## config.mk

```make
export PLATFORM = asap7
export DESIGN_NAME = bp_two_level
export DESIGN_NICKNAME = d
export VERILOG_FILES = /design/src/rtl/bp_pkg.sv /design/src/rtl/bp_init_sweep.sv /design/src/rtl/bp_two_level.sv
export SDC_FILE = /design/constraint.sdc
export NUM_CORES = 1
export LEC_CHECK = 0
export BUFFER_PORTS_ARGS = -buffer_cell BUFx2_ASAP7_75t_R
export CAP_MARGIN = 20
export CORE_MARGIN = 1
export CORE_UTILIZATION = 40
export CORNER = TC
export DETAILED_ROUTE_END_ITERATION = 12
export PLACE_DENSITY_LB_ADDON = 0.12
export SETUP_SLACK_MARGIN = 10.0
export SYNTH_ARGS = -nofsm -noshare
export SYNTH_HDL_FRONTEND = slang
export SYNTH_SLANG_ARGS = --single-unit
```

## constraint.sdc

```tcl
# times in ps, capacitances in fF
create_clock -name clk -period 384 [get_ports clk]
set_input_delay 38.4 -clock clk [delete_from_list [all_inputs] [get_ports clk]]
set_output_delay 38.4 -clock clk [all_outputs]
set_load 1 [all_outputs]
```

## src/rtl/bp_pkg.sv

```systemverilog
// Shared encodings and helper functions for the two-level branch predictor.
package bp_pkg;

    localparam logic [1:0] SNT = 2'b00;
    localparam logic [1:0] WNT = 2'b01;
    localparam logic [1:0] WT  = 2'b10;
    localparam logic [1:0] ST  = 2'b11;

    localparam int MODE_LOCAL  = 0;
    localparam int MODE_GLOBAL = 1;
    localparam int MODE_GSHARE = 2;

    typedef enum logic {
        SWEEP = 1'b0,
        READY = 1'b1
    } sweep_state_t;

    function automatic logic [1:0] ctr_next(input logic [1:0] ctr, input logic taken);
        logic [1:0] nxt;
        if (taken) begin
            nxt = (ctr == ST) ? ST : ctr + 2'd1;
        end else begin
            nxt = (ctr == SNT) ? SNT : ctr - 2'd1;
        end
        return nxt;
    endfunction

    // Caller truncates the result to the PHT index width (LSBs kept).
    function automatic logic [31:0] pht_hash(input logic [31:0] hist, input logic [31:0] pc,
                                             input int mode, input int hist_w);
        logic [31:0] pc_bits;
        logic [31:0] hashed;
        pc_bits = (pc >> 2) & ((32'd1 << hist_w) - 32'd1);
        hashed  = (mode == MODE_GSHARE) ? (hist ^ pc_bits) : hist;
        return hashed;
    endfunction

endpackage

```

## src/rtl/bp_init_sweep.sv

```systemverilog
// Post-reset table initialisation: walks every table index once, then parks in READY.
module bp_init_sweep
    import bp_pkg::*;
#(
    parameter int IDX_W = 10
) (
    input  logic             clk,
    input  logic             rst_n,
    output logic [IDX_W-1:0] idx,
    output logic             sweep_we,
    output logic             init_done
);

    sweep_state_t     r_state;
    sweep_state_t     w_state_next;
    logic [IDX_W-1:0] r_idx;
    logic [IDX_W-1:0] w_idx_next;

    always_ff @(posedge clk or negedge rst_n) begin
        if (!rst_n) begin
            r_state <= SWEEP;
            r_idx   <= '0;
        end else begin
            r_state <= w_state_next;
            r_idx   <= w_idx_next;
        end
    end

    always_comb begin
        w_state_next = r_state;
        w_idx_next   = r_idx;
        if (r_state == SWEEP) begin
            w_idx_next = r_idx + 1'b1;
            if (r_idx == {IDX_W{1'b1}}) begin
                w_state_next = READY;
            end
        end
    end

    always_comb begin
        sweep_we  = (r_state == SWEEP);
        init_done = (r_state == READY);
    end

    assign idx = r_idx;

endmodule

```

## src/rtl/bp_two_level.sv

```systemverilog
// Two-level conditional branch predictor (local / global / gshare) with
// speculative global history, mispredict repair and sequential table init.
module bp_two_level
    import bp_pkg::*;
#(
    parameter int MODE      = 2,
    parameter int BHT_DEPTH = 10,
    parameter int HIST_W    = 6,
    parameter int PHT_DEPTH = 8
) (
    input  logic              clk,
    input  logic              rst_n,
    input  logic              flushD,
    input  logic              stallD,
    input  logic [31:0]       instrD,
    input  logic [31:0]       pcF,
    input  logic [31:0]       pcM,
    input  logic              branchM,
    input  logic              actual_takeM,
    input  logic              pred_takeM,
    input  logic [HIST_W-1:0] ghrM,
    output logic              branchD,
    output logic              branchL_D,
    output logic              pred_takeD,
    output logic [HIST_W-1:0] ghrD,
    output logic              init_done
);

    localparam int IDX_W    = (PHT_DEPTH > BHT_DEPTH) ? PHT_DEPTH : BHT_DEPTH;
    localparam int PHT_SIZE = 1 << PHT_DEPTH;

    logic [IDX_W-1:0]     w_idx;
    logic                 w_sweep_we;
    logic                 w_init_done;

    logic                 w_regimm;
    logic [HIST_W-1:0]    w_hist_f;
    logic [HIST_W-1:0]    w_hist_m;
    logic [PHT_DEPTH-1:0] w_pht_idx_f;
    logic [PHT_DEPTH-1:0] w_pht_idx_m;
    logic                 w_pred_f;
    logic [HIST_W-1:0]    w_hist_d;
    logic                 w_mispred;
    logic                 w_spec_shift;
    logic                 w_pht_in_rng;
    logic                 w_pht_we;
    logic [PHT_DEPTH-1:0] w_pht_waddr;
    logic [1:0]           w_pht_wdata;

    logic [1:0]           r_pht [PHT_SIZE];
    logic [HIST_W-1:0]    r_ghr;
    logic                 r_pred;
    logic [HIST_W-1:0]    r_ghrD;

    bp_init_sweep #(.IDX_W(IDX_W)) u_sweep (
        .clk       (clk),
        .rst_n     (rst_n),
        .idx       (w_idx),
        .sweep_we  (w_sweep_we),
        .init_done (w_init_done)
    );

    assign w_regimm  = (instrD[31:26] == 6'b000001);
    assign branchD   = (w_regimm && (instrD[19:17] == 3'b000 || instrD[19:17] == 3'b001))
                     || (instrD[31:28] == 4'b0001);
    assign branchL_D = (w_regimm && (instrD[19:17] == 3'b001))
                     || (instrD[31:28] == 4'b0101);

    // Local mode owns a per-PC history table; the global modes use GHR / the carried checkpoint.
    if (MODE == MODE_LOCAL) begin : g_local
        localparam int BHT_SIZE = 1 << BHT_DEPTH;

        logic [HIST_W-1:0]    r_bht [BHT_SIZE];
        logic [BHT_DEPTH-1:0] w_bht_idx_f;
        logic [BHT_DEPTH-1:0] w_bht_idx_m;
        logic                 w_bht_in_rng;
        logic                 w_bht_we;
        logic [BHT_DEPTH-1:0] w_bht_waddr;
        logic [HIST_W-1:0]    w_bht_wdata;

        assign w_bht_idx_f = pcF[BHT_DEPTH+1:2];
        assign w_bht_idx_m = pcM[BHT_DEPTH+1:2];
        assign w_hist_f    = r_bht[w_bht_idx_f];
        assign w_hist_m    = r_bht[w_bht_idx_m];

        if (IDX_W > BHT_DEPTH) begin : g_bht_rng
            assign w_bht_in_rng = ~|w_idx[IDX_W-1:BHT_DEPTH];
        end else begin : g_bht_full
            assign w_bht_in_rng = 1'b1;
        end

        always_comb begin
            w_bht_we    = 1'b0;
            w_bht_waddr = w_bht_idx_m;
            w_bht_wdata = {w_hist_m[HIST_W-2:0], actual_takeM};
            if (w_sweep_we) begin
                w_bht_we    = w_bht_in_rng;
                w_bht_waddr = w_idx[BHT_DEPTH-1:0];
                w_bht_wdata = '0;
            end else if (branchM) begin
                w_bht_we = 1'b1;
            end
        end

        always_ff @(posedge clk) begin
            if (w_bht_we) begin
                r_bht[w_bht_waddr] <= w_bht_wdata;
            end
        end
    end else begin : g_global
        assign w_hist_f = r_ghr;
        assign w_hist_m = ghrM;
    end

    assign w_pht_idx_f = PHT_DEPTH'(pht_hash(32'(w_hist_f), pcF, MODE, HIST_W));
    assign w_pht_idx_m = PHT_DEPTH'(pht_hash(32'(w_hist_m), pcM, MODE, HIST_W));
    assign w_pred_f    = w_init_done & r_pht[w_pht_idx_f][1];
    assign w_hist_d    = w_init_done ? w_hist_f : '0;

    if (IDX_W > PHT_DEPTH) begin : g_pht_rng
        assign w_pht_in_rng = ~|w_idx[IDX_W-1:PHT_DEPTH];
    end else begin : g_pht_full
        assign w_pht_in_rng = 1'b1;
    end

    // The sweep owns the write port until init completes; training is ignored meanwhile.
    always_comb begin
        w_pht_we    = 1'b0;
        w_pht_waddr = w_pht_idx_m;
        w_pht_wdata = ctr_next(r_pht[w_pht_idx_m], actual_takeM);
        if (w_sweep_we) begin
            w_pht_we    = w_pht_in_rng;
            w_pht_waddr = w_idx[PHT_DEPTH-1:0];
            w_pht_wdata = WT;
        end else if (branchM) begin
            w_pht_we = 1'b1;
        end
    end

    always_ff @(posedge clk) begin
        if (w_pht_we) begin
            r_pht[w_pht_waddr] <= w_pht_wdata;
        end
    end

    assign w_mispred    = branchM & (pred_takeM ^ actual_takeM);
    assign w_spec_shift = branchD & ~stallD & ~flushD;

    // Repair from the checkpoint wins over a same-cycle speculative shift.
    always_ff @(posedge clk or negedge rst_n) begin
        if (!rst_n) begin
            r_ghr <= '0;
        end else if (MODE != MODE_LOCAL && w_init_done) begin
            if (w_mispred) begin
                r_ghr <= {ghrM[HIST_W-2:0], actual_takeM};
            end else if (w_spec_shift) begin
                r_ghr <= {r_ghr[HIST_W-2:0], pred_takeD};
            end
        end
    end

    always_ff @(posedge clk or negedge rst_n) begin
        if (!rst_n) begin
            r_pred <= 1'b0;
            r_ghrD <= '0;
        end else if (flushD) begin
            r_pred <= 1'b0;
            r_ghrD <= '0;
        end else if (!stallD) begin
            r_pred <= w_pred_f;
            r_ghrD <= w_hist_d;
        end
    end

    assign pred_takeD = branchD & r_pred;
    assign ghrD       = r_ghrD;
    assign init_done  = w_init_done;

    // Not every address / history bit participates in every mode.
    logic w_unused;
    assign w_unused = ^{instrD, pcF, pcM, ghrM, w_hist_m};

endmodule

```

# Word level (Yosys, flattened, before mapping)
# Memory sizes are Yosys's and may differ from the RTL's.
# Index checks and enable logic that the tools add are counted.
dict set report classes {
  bitwise_logic 10
  n_eq_ne 7
  muxes 18
  add_sub_neg 3
  n_reduce_logical 11
}
# op n
set ops {}
lappend ops {{$mux W6} 5}
lappend ops {{$xor A6 B6 Y6} 2}
lappend ops {{$add A10 B1 Y10 const B} 1}
lappend ops {{$eq A10 B10 Y1 const B} 1}
lappend ops {{$mux W1} 8}
lappend ops {{$mux W2} 4}
lappend ops {{$mux W8} 1}
lappend ops {{$eq A6 B1 Y1 const B} 1}
lappend ops {{$and A1 B1 Y1} 5}
lappend ops {{$eq A4 B1 Y1 const B} 1}
lappend ops {{$eq A4 B3 Y1 const B} 1}
lappend ops {{$eq A3 B1 Y1 const B} 1}
lappend ops {{$logic_not A3 Y1} 1}
lappend ops {{$logic_or A1 B1 Y1} 3}
lappend ops {{$add A2 B1 Y2 const B} 1}
lappend ops {{$eq A2 B2 Y1 const B} 1}
lappend ops {{$logic_and A1 B1 Y1} 2}
lappend ops {{$logic_not A2 Y1} 1}
lappend ops {{$ne A2 B2 Y1 const B} 1}
lappend ops {{$not A1 Y1} 2}
lappend ops {{$reduce_and A2 Y1} 1}
lappend ops {{$reduce_bool A2 Y1} 1}
lappend ops {{$reduce_or A2 Y1} 1}
lappend ops {{$sub A2 B1 Y2 const B} 1}
lappend ops {{other kinds (2)} 2}
dict set report word_totals {
  ff_bits 24
  in_bits 109
  mem_count 1
  ram_bits 512
}
# memory words word_bits read_ports rd_ports_with_merged_regs wr line_no
set mem_list {}
lappend mem_list {r_pht 256 2 2 0 1 bp_two_level.sv:50} ;# logic [1:0] r_pht [PHT_SIZE];

# Longest topological paths before layout
# Gate-level depths: netlist (run 1).
dict set report logic_depth {
  depth_word 8
  mapped_depth 12
}

# Hierarchy
# From an unflattened synthesis (run 1), not the netlist that was laid out.
dict set report unflattened {
  hier_cells 1177
  hier_area_um2 148.891
}
# mod cells_each n_inst area_per_inst_um2
set modules_own_cells {}
lappend modules_own_cells {bp_two_level 1130 1 141.164}
lappend modules_own_cells {bp_init_sweep 47 1 7.727}

# Worst setup path before layout (run 1)
# Ideal clock, no wire load.
dict set report synth_timing {
  kind {input-to-reg}
  start {input port pcM[2]}
  end {memory r_pht[10][1]}
  setup_ps 20.0
  path_slack_ps 9.7
  path_stages 10
  path_buffers 3
  arrival_time_ps 354.3
  required_time_ps 364.0
  cell_sequence {XOR2x2 -> BUFx4f -> BUFx2 -> OA211x2 -> OA33x2 -> AND4x1 -> AO221x1 -> OA31x2 -> BUFx2 -> AO21x1}
}
dict set report synth_between {
  elab_chain_cells 6
}
# item line_no
set synth_lines {}
lappend synth_lines {{from (decl)} bp_two_level.sv:17} ;# input logic [31:0] pcM,
lappend synth_lines {{$xor A6 B6 Y6 (*)} bp_pkg.sv:34} ;# hashed = (mode == MODE_GSHARE) ? (hist ^ pc_bits) : hist;
lappend synth_lines {{$mem_v2 Z256 W2} n/a}
lappend synth_lines {{$sub A2 B1 Y2, or another cell as far along} bp_pkg.sv:23} ;# nxt = (ctr == SNT) ? SNT : ctr - 2'd1;
lappend synth_lines {{$mux W2, on equally long branches} {bp_pkg.sv:23, bp_pkg.sv:21}}
lappend synth_lines {{$mux W2} bp_pkg.sv:20} ;# if (taken) begin
lappend synth_lines {{$mux W2} bp_two_level.sv:131} ;# if (w_sweep_we) begin
lappend synth_lines {{to (decl)} bp_two_level.sv:50}
# Mark *: on every way between the ends. The rest lies on a longest branch, timed or not.

==> flow_metrics.env, run 1 <==
export IMPL_ys_warnings_count=1
export IMPL_rr_startpoint="r_pht[3][1]$_DFFE_PP_"
export IMPL_stdcell_count=1368
export IMPL_worstPathRequired_ps=465
export IMPL_htree_levels=4
export IMPL_critical_path_startpoint="r_pht[3][1]$_DFFE_PP_"
export IMPL_overflow=0
export IMPL_drt_wl_total_um=3500
export IMPL_synth_xor_xnor_area_share_pct=3.77
export IMPL_synth_commonest_cells="NAND2x1 (233), DFFHQNx1 (128), AND2x2 (87), INVx1 (85), OA211x2 (81)"
export IMPL_min_path_type="input pin to flop"
export IMPL_grt_max_degree=35
export IMPL_cts_clk_slew_worst_paths_ps=18
export IMPL_root_buffer="BUFx4"
export IMPL_cts_sink_count=152
export IMPL_core_area_um2=338
export IMPL_synth_top_area_share_pct=27.4
export IMPL_synth_seq_cells=152
export IMPL_antenna_diode_count=0
export IMPL_power_density_mw_per_mm2=6760
export IMPL_worst_pin_slew_ps=117
export IMPL_worstSetupStartpointType="flop"
export IMPL_yosysMostFrequentCell="NAND2x1"
export IMPL_drt_iter0_drc=222
export IMPL_multi_input_area_um2=80.2
export IMPL_fillers=1771
export IMPL_drcViolationCount=0
export IMPL_ant_nets=0
export IMPL_cp_end_kind="flop"
export IMPL_rsz0062_at_grt="no"
export IMPL_synth_avg_cell_area_um2=0.121
export IMPL_skew_ps=7.32
export IMPL_crit_path_max_fanout=30
export IMPL_slew_headroom_pct=63.5
export IMPL_ys_types=35
export IMPL_regArea_um2=46.4
export IMPL_finalHoldViolCount=0
export IMPL_outcome="finished clean"
export IMPL_cts_buffers=17
export IMPL_synth_comb_area_leader="simple AND/OR/NAND/NOR gates"
export IMPL_dieArea_um2=418
export IMPL_yosys_area_top_type="DFFHQNx1"
export IMPL_ios=119
export IMPL_drive_gt1_share_pct=37.7
export IMPL_hold_start="stallD"
export IMPL_dpl_cell_count=1327
export IMPL_post_cts_repair_setup_buffers=0
export IMPL_irDropWorstVdd_mv=3.59
export IMPL_setup_violations=0
export IMPL_yosys_area_share_simple_pct=33.5
export IMPL_first_global_vias=8901
export IMPL_cap_violations=0
export IMPL_tritoncts="built"
export IMPL_die_w_um=20.4
export IMPL_p_leak_nw=147
export IMPL_fin_total_pwr_w=0.00103
export IMPL_avgRoutedWirePerCell_um=2.56
export IMPL_tns_ps=0
export IMPL_ys_seq_area_share_pct=34.1
export IMPL_post_dp_hpwl_um=2570
export IMPL_arrival_ps=439
export IMPL_die_y_um=20.4
export IMPL_synthCells=1123
export IMPL_io_buffer_count=43
export IMPL_viasPerCell=7.51
export IMPL_fin_util_pct=45.2
export IMPL_cts_path_max_buffers=2
export IMPL_synthArstFlopShare_pct=15.8
export IMPL_vias=10300
export IMPL_grt_usage_pct=10.2
export IMPL_synth_adder_area_share_pct=0
export IMPL_ys_top_cells_by_area="DFFHQNx1 (27%), NAND2x1 (15%), OA211x2 (6.9%)"
export IMPL_clock_latency_ps=89
export IMPL_syn_area_um2=136
export IMPL_initial_core_util_pct=40.2
export IMPL_synth_compound_area_share_pct=21.6
export IMPL_routabilityCongestion=0.611
export IMPL_period_share_pct=93.3
export IMPL_area_growth_pct=12.4
export IMPL_dr_pass1_iters=4
export IMPL_fmax_mhz=2790
export IMPL_synth_ff_type="DFFHQNx1"
export IMPL_rows=68
export IMPL_grt_pass1_wl_um=5120
export IMPL_drv_slew=0
export IMPL_nets=1328
export IMPL_worstSetupPathType="flop to flop"
export IMPL_period_needed_ps=358
[cell families (layout without fill, tap and decap cells)]
family / count (synthesis) / after routing
buffers and inverters: 152 / 238
other: 1 / 24
flip-flops: 152 / 152
AO/OA/AOI/OAI: 274 / 274
AND/OR/NAND/NOR: 512 / 512
XOR/XNOR: 32 / 32
[state kept, by name, summed over array words and instances, names as in the netlist]
signal,cells
r_pht,128
u_sweep.idx,10
ghrD,6
r_ghr,6
r_pred,1
u_sweep.init_done,1
[worst max-delay path, stage by stage, from the launching register on]
cell,delay (ps)
DFFHQNx1,66
NAND2x1,12
OA211x2,37
OR4x1,43
OA211x2,40
AO221x1,35
AO32x2,47
BUFx6f,31
OA21x2,31
[stage by stage]
| step | setup WS [ps] | area (um2) | hold slack (ps) |
|---|---|---|---|
| floorplan | 9.69 | 137 | 17.2 |
| global placement | -44.3 | 146 | 57.8 |
| detailed placement | -46.5 | 146 | 57.6 |
| CTS | 32.5 | 153 | 0.255 |
| global route | 18.9 | 153 | 0.754 |
| finish | 25.8 | 153 | 5.93 |
[area by class of cell]
type	count	area share (%)
Clock buffer	17	2.20
Clock inverter	15	2.02
Timing Repair Buffer	121	7.23
Sequential cell	152	30.4
Tie cell	24	0.686
Inverter	85	2.43
Tap cell	136	2.59
Multi-Input combinational cell	818	52.5
[path summary, 6_finish.rpt]
| kind | endpoint | cells past startpoint | slack, ps |
|---|---|---|---|
| setup reg to reg | r_pht[29][0]$_DFFE_PP_ | 8 | 26 |
| min in group asynchronous | ghrD[1]$_DFFE_PN0P_ | 4 | 10 |
| hold / removal | ghrD[0]$_DFFE_PN0P_ | 3 | 6 |
| setup / recovery | r_pht[29][0]$_DFFE_PP_ | 8 | 26 |
| hold reg to reg | ghrD[2]$_DFFE_PN0P_ | 1 | 57 |
| max in group asynchronous | u_sweep.idx[0]$_DFFE_PN0N_ | 4 | 334 |
[repair_timing]
action,in CTS,in global routing
hold endpoints to repair,27,3
hold buffers,6,3
gates resized for setup,0,0
[placed cells by master (no fill, tap or decap), types with 10 or more instances in the layout]
master | Yosys | layout
TIEHIx1 | 1 | 24
DFFASRHQNx1 | 24 | 24
OR4x1 | 10 | 10
AND3x1 | 54 | 54
XOR2x2 | 17 | 17
XNOR2x2 | 15 | 15
BUFx6f | 9 | 19
BUFx2 | 52 | 52
AND2x2 | 87 | 87
BUFx3 | 5 | 49
OA21x2 | 75 | 75
NOR2x1 | 57 | 57
AO21x1 | 79 | 79
OR3x1 | 32 | 32
INVx1 | 85 | 85
OA211x2 | 81 | 81
OR2x2 | 21 | 21
NAND2x1 | 233 | 233
DFFHQNx1 | 128 | 128
BUFx10 | 0 | 17
[per-layer routing]
| metal | wire length (um) | track usage, % | vias up |
|---|---|---|---|
| M7 | 0 | 0 | - |
| M3 | 1690 | 20.3 | 444 |
| M2 | 1520 | 25.1 | 5815 |
| M1 | - | - | 3957 |
| M5 | 56 | 1.73 | 0 |
| M6 | 0 | 0 | 0 |
| M4 | 229 | 2.30 | 55 |
[power breakdown]
part | total (W) | switching, W | internal, W
clock network | 0.000434 | 0.000225 | 0.000208
registers | 0.000441 | 0.000000141 | 0.000441
logic | 0.000159 | 0.0000825 | 0.0000767
(Power assumes the default switching activity.)
==> run 2: changes to the inputs <==
- CORE_UTILIZATION: 40 -> 54
==> flow_metrics.env, run 2 (synthesis results as in run 1) <==
export IMPL_outcome="finished clean"
export IMPL_setup_violations=0
export IMPL_post_cts_repair_setup_buffers=0
export IMPL_ant_nets=0
export IMPL_arrival_ps=438
export IMPL_ctsHoldBuffers=5
export IMPL_core_area_um2=248
export IMPL_grt_max_degree=36
export IMPL_cts_clk_slew_worst_paths_ps=22
export IMPL_drv_slew=0
export IMPL_clock_latency_ps=89
export IMPL_routabilityCongestion=0.589
export IMPL_vias=10100
export IMPL_io_buffer_count=43
export IMPL_antenna_diode_count=0
export IMPL_grt_pass1_wl_um=4800
export IMPL_top_register="r_pht"
export IMPL_drt_m2_wl_um=1230
export IMPL_final_common_cell="NAND2x1"
export IMPL_setup_slack_ps=24.3
export IMPL_wl_m3_um=1570
export IMPL_rows=58
export IMPL_worstPathRequired_ps=462
export IMPL_cp_common_cell="OA211x2"
export IMPL_cap_violations=0
export IMPL_worstSetupPathType="flop to flop"
export IMPL_drive_gt1_share_pct=36.7
export IMPL_cts_buffers=17
export IMPL_crit_slowest_cell="DFFHQNx1"
export IMPL_route_m4_wl_um=304
export IMPL_ios=119
export IMPL_skew_ps=8.05
export IMPL_cp_end_kind="flop"
export IMPL_cp_top_family="compound AO/OA/AOI/OAI gates"
export IMPL_place_ws_ps=-44.7
export IMPL_worstSetupStartpointType="flop"
export IMPL_most_common_layout_cells="NAND2x1 (233), DFFHQNx1 (128), AND2x2 (87), INVx1 (85), OA211x2 (81)"
export IMPL_avgRoutedWirePerCell_um=2.38
export IMPL_period_share_pct=93.7
export IMPL_rsz0062_at_grt="no"
export IMPL_worst_pin_slew_ps=106
export IMPL_dr_pass1_iters=4
export IMPL_fmax_mhz=2780
export IMPL_fin_total_pwr_w=0.00108
export IMPL_post_dp_hpwl_um=2300
export IMPL_die_y_um=17.9
export IMPL_worst_path_buf_inv=1
export IMPL_dpl_cell_count=1290
export IMPL_cts_resized=0
export IMPL_irDropWorstVdd_mv=5.77
export IMPL_nets=1308
export IMPL_stdcell_count=1328
export IMPL_period_needed_ps=360
export IMPL_largest_reg_flops=128
export IMPL_crit_path_cell_trace="NAND2x1, OA211x2, OA33x2, OA211x2, AO221x1, AO32x2, BUFx6f, OA21x2"
export IMPL_initial_core_util_pct=54.9
export IMPL_p_leak_nw=144
export IMPL_viasPerCell=7.63
export IMPL_root_buffer="BUFx4"
export IMPL_area_growth_pct=10.4
export IMPL_crit_path_max_fanout=35
export IMPL_slowest_delay_ps=68
export IMPL_cts_path_max_buffers=2
export IMPL_min_path_type="input pin to flop"
export IMPL_drt_iter0_drc=207
export IMPL_first_global_vias=8931
export IMPL_htree_levels=4
export IMPL_slew_headroom_pct=66.8
export IMPL_drt_wl_total_um=3160
export IMPL_tritoncts="built"
export IMPL_cts_sink_count=152
export IMPL_dieArea_um2=319
export IMPL_finalHoldViolCount=0
export IMPL_grt_usage_pct=11.9
export IMPL_overflow=0
export IMPL_power_density_mw_per_mm2=7160
export IMPL_hold_slack_ps=3.62
export IMPL_die_w_um=17.9
export IMPL_drcViolationCount=0
==> run 2: cell count changes in the layout (fill, tap and decap cells not counted), sizes merged <==
| cell | before | now |
|---|---|---|
| BUF | 138 | 122 |
| CKINVDC | 7 | 3 |
==> run 2: worst register-to-register path, stage delays in order, from the launching register on <==
cell and delay, ps:
DFFHQNx1 68, NAND2x1 13, OA211x2 36, OA33x2 44, OA211x2 39, AO221x1 33
AO32x2 44, BUFx6f 30, OA21x2 43
==> run 2: path summary, 6_finish.rpt <==
check / endpoint / depth (start not counted) / start / slack, ps
min in group asynchronous: ghrD[4]$_DFFE_PN0P_ / 4 / rst_n / 12
max: r_pht[30][0]$_DFFE_PP_ / 8 / r_pht[15][1]$_DFFE_PP_ / 24
max reg2reg: r_pht[30][0]$_DFFE_PP_ / 8 / r_pht[15][1]$_DFFE_PP_ / 24
min reg2reg: ghrD[2]$_DFFE_PN0P_ / 1 / ghrD[2]$_DFFE_PN0P_ / 58
max in group asynchronous: u_sweep.idx[1]$_DFFE_PN0N_ / 4 / rst_n / 339
min: ghrD[1]$_DFFE_PN0P_ / 3 / stallD / 4
==> run 2: per-stage QoR <==
| stage | TNS [ps] | util [%] | area (um2) |
|---|---|---|---|
| global placement | -4909 | 57.9 | 144 |
| detailed placement | -4816 | 57.9 | 144 |
| global route | 0 | 60.7 | 150 |
| CTS | 0 | 60.6 | 150 |
| floorplan | 0 | - | 137 |
| finish | 0 | 60.7 | 150 |
==> run 2: final cells by class <==
class                      count  area, um2
fill                        1381       97.5
multi-input combinational    818       80.2
sequential                   152       46.4
timing repair buffer         101       9.17
clock buffer                  21       4.48
inverter                      85       3.72
tap                          116       3.38
clock inverter                11       1.82
tie                           24       1.05
==> run 2: power by group <==
part           total, W  switching, W  internal [W]
combinational  0.000155     0.0000814     0.0000735
clock          0.000480      0.000218      0.000262
sequential     0.000441   0.000000146      0.000441
==> run 2: per-layer routing <==
metal | share of wire, % | GRT usage [%] | up-vias
M1 | - | - | 3917
M2 | 39 | 28.4 | 5566
M3 | 50 | 24.3 | 583
M4 | 9.6 | 2.82 | 63
M5 | 1.7 | 2.15 | 2
M6 | 0.032 | 0 | 0
M7 | 0 | 0 | -
==> run 3: changes to the inputs <==
- CTS_BUF_LIST: not set -> BUFx16f_ASAP7_75t_R
==> flow_metrics.env, run 3 (synthesis results as in run 1) <==
export IMPL_outcome="finished clean"
export IMPL_grt_max_degree=36
export IMPL_setup_slack_ps=9.71
export IMPL_grt_pass1_wl_um=4830
export IMPL_arrival_ps=425
export IMPL_dieArea_um2=319
export IMPL_power_density_mw_per_mm2=7890
export IMPL_die_w_um=17.9
export IMPL_overflow=0
export IMPL_drcViolationCount=0
export IMPL_root_buffer="BUFx16f"
export IMPL_antenna_diode_count=0
export IMPL_irDropWorstVdd_mv=5.54
export IMPL_most_common_layout_cells="NAND2x1 (233), DFFHQNx1 (128), AND2x2 (86), INVx1 (85), OA211x2 (81)"
export IMPL_post_cts_repair_setup_buffers=0
export IMPL_cts_sink_count=152
export IMPL_cts_clk_slew_worst_paths_ps=13
export IMPL_worstSetupPathType="input pin to flop"
export IMPL_io_buffer_count=43
export IMPL_grt_usage_pct=11.9
export IMPL_drt_wl_total_um=3170
export IMPL_drive_gt1_share_pct=36.5
export IMPL_stdcell_count=1323
export IMPL_vias=10200
export IMPL_finalHoldViolCount=0
export IMPL_ios=119
export IMPL_tns_ps=0
export IMPL_core_area_um2=248
export IMPL_rr_worst_depth=8
export IMPL_skew_ps=8.50
export IMPL_initial_core_util_pct=54.9
export IMPL_slew_headroom_pct=66.8
export IMPL_rsz0062_at_grt="yes"
export IMPL_crit_path_max_fanout=29
export IMPL_cp_end_kind="flop"
export IMPL_drt_iter0_drc=244
export IMPL_worst_pin_slew_ps=106
export IMPL_cts_buffers=17
export IMPL_viasPerCell=7.71
export IMPL_dr_pass1_iters=4
export IMPL_r2r_end="r_pht[4][0]$_DFFE_PP_"
export IMPL_top_register="r_pht"
export IMPL_min_path_type="input pin to async pin"
export IMPL_wl_m3_um=1570
export IMPL_nets=1303
export IMPL_p_leak_nw=148
export IMPL_r2r_setup_slack_ps=30
export IMPL_cts_path_max_buffers=2
export IMPL_drt_m2_wl_um=1230
export IMPL_cap_violations=0
export IMPL_ant_nets=0
export IMPL_fmax_mhz=2670
export IMPL_rows=58
export IMPL_fin_total_pwr_w=0.00120
export IMPL_route_m4_wl_um=308
export IMPL_post_dp_hpwl_um=2300
export IMPL_rr_startpoint="r_pht[15][1]$_DFFE_PP_"
export IMPL_fillers=1359
export IMPL_die_y_um=17.9
export IMPL_dr_max_layer_used="M6"
export IMPL_drv_slew=0
export IMPL_worstSetupStartpointType="input pin"
export IMPL_fin_util_pct=61.3
export IMPL_tritoncts="built"
export IMPL_routabilityCongestion=0.589
export IMPL_worstPathRequired_ps=434
export IMPL_critical_path_startpoint="ghrM[0]"
export IMPL_largest_reg_flops=128
export IMPL_area_growth_pct=11.6
export IMPL_htree_levels=4
export IMPL_period_needed_ps=374
export IMPL_period_share_pct=97.5
export IMPL_first_global_vias=8933
export IMPL_dpl_cell_count=1290
export IMPL_avgRoutedWirePerCell_um=2.40
export IMPL_setup_violations=0
export IMPL_place_ws_ps=-44.7
export IMPL_final_common_cell="NAND2x1"
export IMPL_clock_latency_ps=64
export IMPL_crit_path_end="r_pht[4][0]$_DFFE_PP_"
run 3: cell count changes in the layout (fill, tap and decap cells not counted), sizes merged:
cell	delta
BUF	-7
INV	+2
run 3: worst min path at each step:
stage	cells past startpoint	from	slack [ps]	to
detailed placement	1	ghrD[4]$_DFFE_PN0P_	58	ghrD[4]$_DFFE_PN0P_
global placement	1	ghrD[1]$_DFFE_PN0P_	58	ghrD[1]$_DFFE_PN0P_
CTS	2	rst_n	8	ghrD[4]$_DFFE_PN0P_
floorplan	0	rst_n	17	ghrD[0]$_DFFE_PN0P_
finish	2	rst_n	8	ghrD[2]$_DFFE_PN0P_
global route	2	rst_n	10	ghrD[2]$_DFFE_PN0P_
run 3: worst max-delay path: stages:
cell,delay [ps]
BUFx2,20
XOR2x2,39
BUFx10,35
AND2x2,31
OR3x1,29
AO33x2,46
AO21x1,25
OA33x2,39
AO32x2,41
BUFx6f,29
OA21x2,31
run 3: metrics by stage:
| stage | hold slack (ps) | cell area (um2) |
|---|---|---|
| after floorplan | 17.2 | 137 |
| after global placement | 57.8 | 144 |
| after detailed placement | 57.9 | 144 |
| after CTS | 8.16 | 152 |
| after global routing | 9.58 | 152 |
| final | 7.81 | 152 |
run 3: cell type report:
type	instances	area, um2	share of cell area, %
sequential	152	46.4	30.6
inverter	85	3.72	2.45
tie	24	1.05	0.691
timing repair buffer	96	8.98	5.91
multi-input combinational	818	80.3	52.9
tap	116	3.38	2.23
clock buffer	19	6.09	4.01
clock inverter	13	1.94	1.28
run 3: what timing repair did:
item / CTS / global route
resized for setup: 0 / 4
hold buffers: 1 / 0
setup endpoints to repair: 0 / 97
hold endpoints to repair: 24 / 0
run 3: power by group:
group / internal [W] / switching (W) / leakage (nW)
clock network: 0.000358 / 0.000241 / 11.3
registers: 0.000444 / 0.000000147 / 31.5
logic: 0.0000735 / 0.0000814 / 105
total: 0.000875 / 0.000323 / 148
run 3: routing by layer:
metal,vias to the layer above,global-route usage [%]
M3,607,24.4
M2,5610,28.5
M5,7,2.15
M7,-,0
M1,3907,-
M6,0,0
M4,65,2.91
